`config.mk`:
```
export PLATFORM = asap7
export DESIGN_NAME = uart_transmitter_flat
export DESIGN_NICKNAME = d
export VERILOG_FILES = /design/src/rtl/uart_transmitter_if.sv /design/src/rtl/uart_transmitter.sv /design/src/flat_wrapper.sv
export SDC_FILE = /design/constraint.sdc
export NUM_CORES = 1
export LEC_CHECK = 0
export BUFFER_PORTS_ARGS = -buffer_cell BUFx3_ASAP7_75t_R
export CAP_MARGIN = 40
export CORE_ASPECT_RATIO = 0.75
export CORE_UTILIZATION = 47
export CORNER = TC
export CTS_BUF_LIST = BUFx4_ASAP7_75t_R BUFx8_ASAP7_75t_R
export DETAILED_ROUTE_END_ITERATION = 8
export PLACE_DENSITY = 0.69
export SLEW_MARGIN = 0
export SYNTH_ARGS = -nofsm -noshare
export SYNTH_HDL_FRONTEND = slang
export SYNTH_SLANG_ARGS = --single-unit
```
`constraint.sdc`:
```
# times in ps, capacitances in fF
create_clock -name clk -period 450 [get_ports clk]
set_input_delay 135 -clock clk [delete_from_list [all_inputs] [get_ports clk]]
set_output_delay 135 -clock clk [all_outputs]
set_load 2 [all_outputs]
```
`src/rtl/uart_transmitter_if.sv`:
```
// Character handshake between a host and the UART transmitter.
// The host drives dataIn/sendReq; the transmitter answers with ready (holding register empty).
interface uart_transmitter_if;
  logic [7:0] dataIn;
  logic       sendReq;
  logic       ready;

  modport master (output dataIn, output sendReq, input ready);
  modport slave  (input dataIn, input sendReq, output ready);
endinterface

```
`src/rtl/uart_transmitter.sv`:
```
// UART transmitter: one-entry holding register feeding a shifter with programmable framing.
// Define UART_TX_BREAK_EN to compile in line-break generation (BREAK state).
module uart_transmitter (
  input  logic              clk,
  input  logic              rst,
  uart_transmitter_if.slave host,
  input  logic [1:0]        dataBits,
  input  logic              hasParity,
  input  logic [1:0]        parityMode,
  input  logic              extraStopBit,
  input  logic [23:0]       clockDivisor,
  input  logic              sendBreak,
  output logic              tx,
  output logic              busy
);
  // state  | meaning
  // IDLE   | line high, waiting for the holding register to fill
  // START  | start bit, line low
  // DATA   | data bits, LSB first
  // PARITY | optional parity bit
  // STOP1  | first stop bit
  // STOP2  | optional second stop bit
  // BREAK  | line held low, then one mark bit period before resuming
`ifdef UART_TX_BREAK_EN
  typedef enum logic [2:0] {IDLE, START, DATA, PARITY, STOP1, STOP2, BREAK} state_t;
`else
  typedef enum logic [2:0] {IDLE, START, DATA, PARITY, STOP1, STOP2} state_t;
`endif

  state_t      state, stateNext;
  logic        holdFull, holdFullNext;
  logic [7:0]  holdData, holdDataNext;
  logic [7:0]  shiftReg, shiftNext;
  logic [23:0] bitCnt, bitCntNext;
  logic [2:0]  dataLeft, dataLeftNext;
  logic        parityBit, parityNext;
  logic [1:0]  cfgBits, cfgBitsNext;
  logic        cfgParity, cfgParityNext;
  logic        cfgStop2, cfgStop2Next;
  logic [23:0] cfgDiv, cfgDivNext;
  logic        txNext;

  logic [23:0] divIn;
  logic [7:0]  dataMask;
  logic        dataXor;
  logic        parityIn;
  logic        bitEnd;
  logic        startFrame;
  logic        frameDone;

  assign divIn     = (clockDivisor == 24'd0) ? 24'd1 : clockDivisor;
  assign dataMask  = 8'hFF >> (2'd3 - dataBits);
  assign dataXor   = ^(holdData & dataMask);
  assign bitEnd    = (bitCnt == 24'd0);
  assign host.ready = ~holdFull;
  assign busy      = (state != IDLE);

  // Parity is resolved once at frame start, so parityMode needs no separate latch.
  always_comb begin
    case (parityMode)
      2'd0:    parityIn = dataXor;
      2'd1:    parityIn = ~dataXor;
      2'd2:    parityIn = 1'b1;
      default: parityIn = 1'b0;
    endcase
  end

`ifdef UART_TX_BREAK_EN
  logic [27:0] breakCnt, breakCntNext;
  logic        breakMark, breakMarkNext;
  logic [3:0]  frameBitsIn;
  logic [27:0] frameClocksIn;

  assign frameBitsIn   = 4'd7 + {2'b00, dataBits} + {3'b000, hasParity} + {3'b000, extraStopBit};
  assign frameClocksIn = {4'd0, divIn} * {24'd0, frameBitsIn};
`else
  logic unusedSendBreak;
  assign unusedSendBreak = sendBreak;
`endif

  always_comb begin
    stateNext     = state;
    holdFullNext  = holdFull;
    holdDataNext  = holdData;
    shiftNext     = shiftReg;
    bitCntNext    = bitCnt;
    dataLeftNext  = dataLeft;
    parityNext    = parityBit;
    cfgBitsNext   = cfgBits;
    cfgParityNext = cfgParity;
    cfgStop2Next  = cfgStop2;
    cfgDivNext    = cfgDiv;
    startFrame    = 1'b0;
    frameDone     = 1'b0;
    txNext        = 1'b1;
`ifdef UART_TX_BREAK_EN
    breakCntNext  = breakCnt;
    breakMarkNext = breakMark;
`endif

    if (host.sendReq && !holdFull) begin
      holdFullNext = 1'b1;
      holdDataNext = host.dataIn;
    end

    if (state inside {START, DATA, PARITY, STOP1, STOP2})
      bitCntNext = bitEnd ? cfgDiv - 24'd1 : bitCnt - 24'd1;

    case (state)
      IDLE:   frameDone = 1'b1;
      START:  if (bitEnd) begin
                stateNext    = DATA;
                dataLeftNext = {1'b1, cfgBits};
              end
      DATA:   if (bitEnd) begin
                if (dataLeft == 3'd0) begin
                  stateNext = cfgParity ? PARITY : STOP1;
                end else begin
                  shiftNext    = {1'b0, shiftReg[7:1]};
                  dataLeftNext = dataLeft - 3'd1;
                end
              end
      PARITY: if (bitEnd) stateNext = STOP1;
      STOP1:  if (bitEnd) begin
                if (cfgStop2) stateNext = STOP2;
                else          frameDone = 1'b1;
              end
      STOP2:  if (bitEnd) frameDone = 1'b1;
`ifdef UART_TX_BREAK_EN
      BREAK: begin
        if (!breakMark) begin
          if (breakCnt != 28'd0) begin
            breakCntNext = breakCnt - 28'd1;
          end else if (!sendBreak) begin
            breakMarkNext = 1'b1;
            bitCntNext    = cfgDiv - 24'd1;
          end
        end else if (bitEnd) begin
          breakMarkNext = 1'b0;
          stateNext     = IDLE;
          startFrame    = holdFull;
        end else begin
          bitCntNext = bitCnt - 24'd1;
        end
      end
`endif
      default: stateNext = IDLE;
    endcase

    // IDLE and the end of the last stop bit share one decision point, giving back-to-back frames.
    if (frameDone) begin
      stateNext  = IDLE;
      bitCntNext = 24'd0;
      startFrame = holdFull;
`ifdef UART_TX_BREAK_EN
      if (sendBreak) begin
        startFrame    = 1'b0;
        stateNext     = BREAK;
        breakMarkNext = 1'b0;
        breakCntNext  = frameClocksIn - 28'd1;
        cfgBitsNext   = dataBits;
        cfgParityNext = hasParity;
        cfgStop2Next  = extraStopBit;
        cfgDivNext    = divIn;
      end
`endif
    end

    if (startFrame) begin
      stateNext     = START;
      holdFullNext  = 1'b0;
      shiftNext     = holdData;
      parityNext    = parityIn;
      cfgBitsNext   = dataBits;
      cfgParityNext = hasParity;
      cfgStop2Next  = extraStopBit;
      cfgDivNext    = divIn;
      bitCntNext    = divIn - 24'd1;
    end

    case (stateNext)
      START:  txNext = 1'b0;
      DATA:   txNext = shiftNext[0];
      PARITY: txNext = parityNext;
`ifdef UART_TX_BREAK_EN
      BREAK:  txNext = breakMarkNext;
`endif
      default: txNext = 1'b1;
    endcase
  end

  always_ff @(posedge clk or posedge rst) begin
    if (rst) begin
      state     <= IDLE;
      holdFull  <= 1'b0;
      holdData  <= 8'd0;
      shiftReg  <= 8'd0;
      bitCnt    <= 24'd0;
      dataLeft  <= 3'd0;
      parityBit <= 1'b0;
      cfgBits   <= 2'd0;
      cfgParity <= 1'b0;
      cfgStop2  <= 1'b0;
      cfgDiv    <= 24'd0;
      tx        <= 1'b1;
    end else begin
      state     <= stateNext;
      holdFull  <= holdFullNext;
      holdData  <= holdDataNext;
      shiftReg  <= shiftNext;
      bitCnt    <= bitCntNext;
      dataLeft  <= dataLeftNext;
      parityBit <= parityNext;
      cfgBits   <= cfgBitsNext;
      cfgParity <= cfgParityNext;
      cfgStop2  <= cfgStop2Next;
      cfgDiv    <= cfgDivNext;
      tx        <= txNext;
    end
  end

`ifdef UART_TX_BREAK_EN
  always_ff @(posedge clk or posedge rst) begin
    if (rst) begin
      breakCnt  <= 28'd0;
      breakMark <= 1'b0;
    end else begin
      breakCnt  <= breakCntNext;
      breakMark <= breakMarkNext;
    end
  end
`endif
endmodule

```
`src/flat_wrapper.sv`:
```
// flat-port wrapper written by rule: the top's interface ports become plain ports
module uart_transmitter_flat 
  (clk, rst, dataBits, hasParity, parityMode, extraStopBit, clockDivisor, sendBreak, tx, busy, host_dataIn, host_sendReq, host_ready);
  uart_transmitter_if host_i ();
  input  logic clk;
  input  logic rst;
  input  logic [1:0] dataBits;
  input  logic hasParity;
  input  logic [1:0] parityMode;
  input  logic extraStopBit;
  input  logic [23:0] clockDivisor;
  input  logic sendBreak;
  output logic tx;
  output logic busy;
  input wire logic [$bits(host_i.dataIn)-1:0] host_dataIn;
  input wire logic [$bits(host_i.sendReq)-1:0] host_sendReq;
  output wire logic [$bits(host_i.ready)-1:0] host_ready;
  assign host_i.dataIn = host_dataIn;
  assign host_i.sendReq = host_sendReq;
  assign host_ready = host_i.ready;
  uart_transmitter u_core (.clk(clk), .rst(rst), .host(host_i), .dataBits(dataBits), .hasParity(hasParity), .parityMode(parityMode), .extraStopBit(extraStopBit), .clockDivisor(clockDivisor), .sendBreak(sendBreak), .tx(tx), .busy(busy));
endmodule
```
==> results.cfg <==
[floorplan]
die_area_um2 = 223
io_pins = 45
core_um2 = 164
start_util = 0.477
num_rows = 41
die_h_um = 13.2
die_w_um = 16.9

[global_routing]
grt_pass1_vias = 5302
m4_usage = 0.0283
grt.busiest_layer = M2
use_m2 = 0.253
overflow = 0
grt_pass1_wl_mm = 2.74
grt_max_degree = 31
use_m3 = 0.172
grt_usage = 0.0961

[timing]
finalClockSkew_ps = 5.16
fin_crit_ps = 405
tns_ps = 0
timing.final.hold_violations = 0
fmax_mhz = 2470
slew_violations = 0
finalSetupViolCount = 0
whs_ps = 56.0
rsz0062_at_grt = false
layout_setup_ws_ps = 45.2
worst_slew_pin_slew_ps = 178
maxSlewHeadroom = 0.443
post-route-period-util = 0.899

[worst_setup_path]
crit_fanout = 19
cp-startpoint = u_core.bitCnt[8]$_DFFE_PP0P_
cp_common_cell = AND4x2
cp-start-kind = flip-flop
critPathKind = flip-flop to flip-flop
regToRegSetupSlack_ps = 45
cp.arrival_ps = 454
cp_slowest_cell = DFFASRHQNx1
endpoint_kind = flip-flop
required_ps = 499
rr_startpoint = u_core.bitCnt[8]$_DFFE_PP0P_
ff2ff_path_depth = 9
r2r_end = u_core.tx$_DFF_PP1_
cp_cell_sequence = AND4x2, AND2x4, AND4x2, OAI21x1, BUFx6f, NOR2x1, AO21x1, OR3x1, AO21x2
slowest_delay_ps = 81

[finish]
multi_input_area_um2 = 45.4
fin_cells = 752
diodes = 0
fill_cells = 866
seqCellArea_um2 = 29.2
area_growth_pct = 13.3
drive_gt1_frac = 0.391
layout.nets = 707

[logic_synthesis]
synth_ff_type = DFFASRHQNx1
syn_area_per_cell_um2 = 0.144
yosysWarnings = 1
netlist_instances = 543
ys_seq_area_frac = 0.372
netlist_area_um2 = 78.4
async_reset_ff_frac = 1.00
ys_seq_elements = 77
synth_cell_types = 49

[clock_tree]
postCtsSetupRepairBufs = 0
clock_latency_ps = 66
root_buffer = BUFx4
ctsHoldBuffers = 0
numClockSinks = 77
clkTransAtPathRegs_ps = 23
cts_htree_levels = 3
cts_tree = built
cts_resized = 0
cts_buffers = 9
clock_path_buffers = 2

[power_and_ir_drop]
p_leak_nw = 64.6
p_per_area_nw_per_um2 = 12600
max-vdd-ir-drop_v = 0.00479
power_mw = 1.12

[placed_design]
port_buffers = 43
place_hpwl_mm = 1.31
place_inst = 736
place_ws_ps = 5.32
place_congestion = 0.572

[detailed_routing]
via_count = 5851
drt-vias-per-instance = 7.78
postRouteAntennaNets = 0
drt_first_pass_iters = 4
wl_m2_um = 700
drt-initial-drc-count = 183
wl_per_cell_um = 2.30
route.m4.wl_um = 194
routed_wl_mm = 1.73
drc = 0
wl_m3_um = 787

[min_path]
min_from = u_core.shiftReg[6]$_DFFE_PP0P_
hold_depth = 1
hold_end = u_core.shiftReg[6]$_DFFE_PP0P_
worstHoldPathType = flip-flop to flip-flop

[job]
cap_violations = 0

[run_status]
status = completed
-- where the power goes --
| part | internal, mW | switching, mW |
|---|---|---|
| logic | 0.318 | 0.233 |
| registers | 0.329 | 0.113 |
| clock network | 0.0573 | 0.0705 |
-- layout make-up --
class                           instances  area share
Tap cell                               82      0.0269
Tie cell                               77      0.0379
Clock inverter                          4     0.00295
Timing Repair Buffer                   58      0.0591
Multi-Input combinational cell        406       0.511
Inverter                               36      0.0179
Sequential cell                        77       0.329
Clock buffer                           12      0.0154
-- critical path, delay by kind of cell, from the launching register on --
| kind | cells | cell delay [ps] |
|---|---|---|
| flops | 1 | 81 |
| compound gates | 3 | 89 |
| buf+inv | 1 | 45 |
| simple gates | 5 | 163 |
-- synth_stat cells (2+ instances only) --
master	n	area, um^2
XNOR2x1	11	1.92
AND3x1	16	1.40
OAI22x1	3	0.437
XNOR2x2	16	2.57
OA21x2	74	7.55
NOR2x1	12	1.05
NAND3x1	4	0.642
AO21x1	23	2.01
XOR2x2	11	1.76
BUFx6f	5	0.729
OA22x2	6	0.875
AND4x2	9	1.05
OR4x1	11	1.12
OR2x2	16	1.40
OAI21x1	23	2.68
AND2x2	22	1.92
DFFASRHQNx1	77	29.2
NAND2x1	49	4.29
OA33x2	3	0.437
AO221x1	8	1.17
AO222x2	3	0.525
AOI22x1	2	0.292
AND4x1	13	1.33
OA31x2	4	0.875
AND5x1	4	0.467
OA211x2	10	1.17
AND2x4	3	0.437
AO32x1	4	0.467
OR3x1	17	1.49
AOI21x1	14	1.63
BUFx2	12	0.875
INVx1	36	1.57
OR5x1	2	0.233
BUFx3	5	0.437
-- metrics by stage --
step / area, um^2 / utilization
after floorplan: 81.7 / -
after global placement: 87.2 / 0.530
after detailed placement: 87.2 / 0.530
after CTS: 88.8 / 0.540
after global routing: 88.8 / 0.540
final: 88.8 / 0.540
-- cells by family (layout without fill, tap and decap cells) --
kind of cell	after synthesis	in the layout	synth area share
other	1	77	0.000558
buffers and inverters	59	110	0.0476
AOI/OAI and AO/OA	180	180	0.263
xor gates and xnor gates	39	39	0.0820
DFF	77	77	0.372
and+or+nand+nor	187	187	0.234
-- worst max-delay path by stage --
| stage | cells past startpoint | slack, ps | endpoint |
|---|---|---|---|
| floorplan | 1 | 21 | u_core.tx$_DFF_PP1_ |
| CTS | 9 | 46 | u_core.tx$_DFF_PP1_ |
| global placement | 10 | 6 | u_core.bitCnt[7]$_DFFE_PP0P_ |
| finish | 9 | 45 | u_core.tx$_DFF_PP1_ |
| detailed placement | 10 | 5 | u_core.bitCnt[7]$_DFFE_PP0P_ |
| global route | 9 | 30 | u_core.tx$_DFF_PP1_ |
-- cell usage in the layout, fill, tap and decap left out, types with 17 or more instances in the layout --
cell and count:
DFFASRHQNx1 77, TIEHIx1 77, OA21x2 74, BUFx3 55, NAND2x1 49, INVx1 35, AO21x1 23, OAI21x1 23
AND2x2 22, OR3x1 17
-- metal layers --
metal / vias to the layer above / share of wire
M4: 50 / 0.11
M3: 390 / 0.46
M6: 0 / 0
M2: 3307 / 0.41
M5: 2 / 0.025
M7: - / 0
M1: 2102 / -
-- sequential cells by signal, indices dropped and copies added (netlist names) --
register	count
u_core.cfgBits	2
u_core.cfgDiv	24
u_core.holdData	8
u_core.cfgParity	1
u_core.bitCnt	24
u_core.state	3
u_core.holdFull	1
u_core.cfgStop2	1
u_core.parityBit	1
u_core.dataLeft	3
u_core.shiftReg	8
u_core.tx	1
No activity file was read; power rests on OpenSTA's default activity.
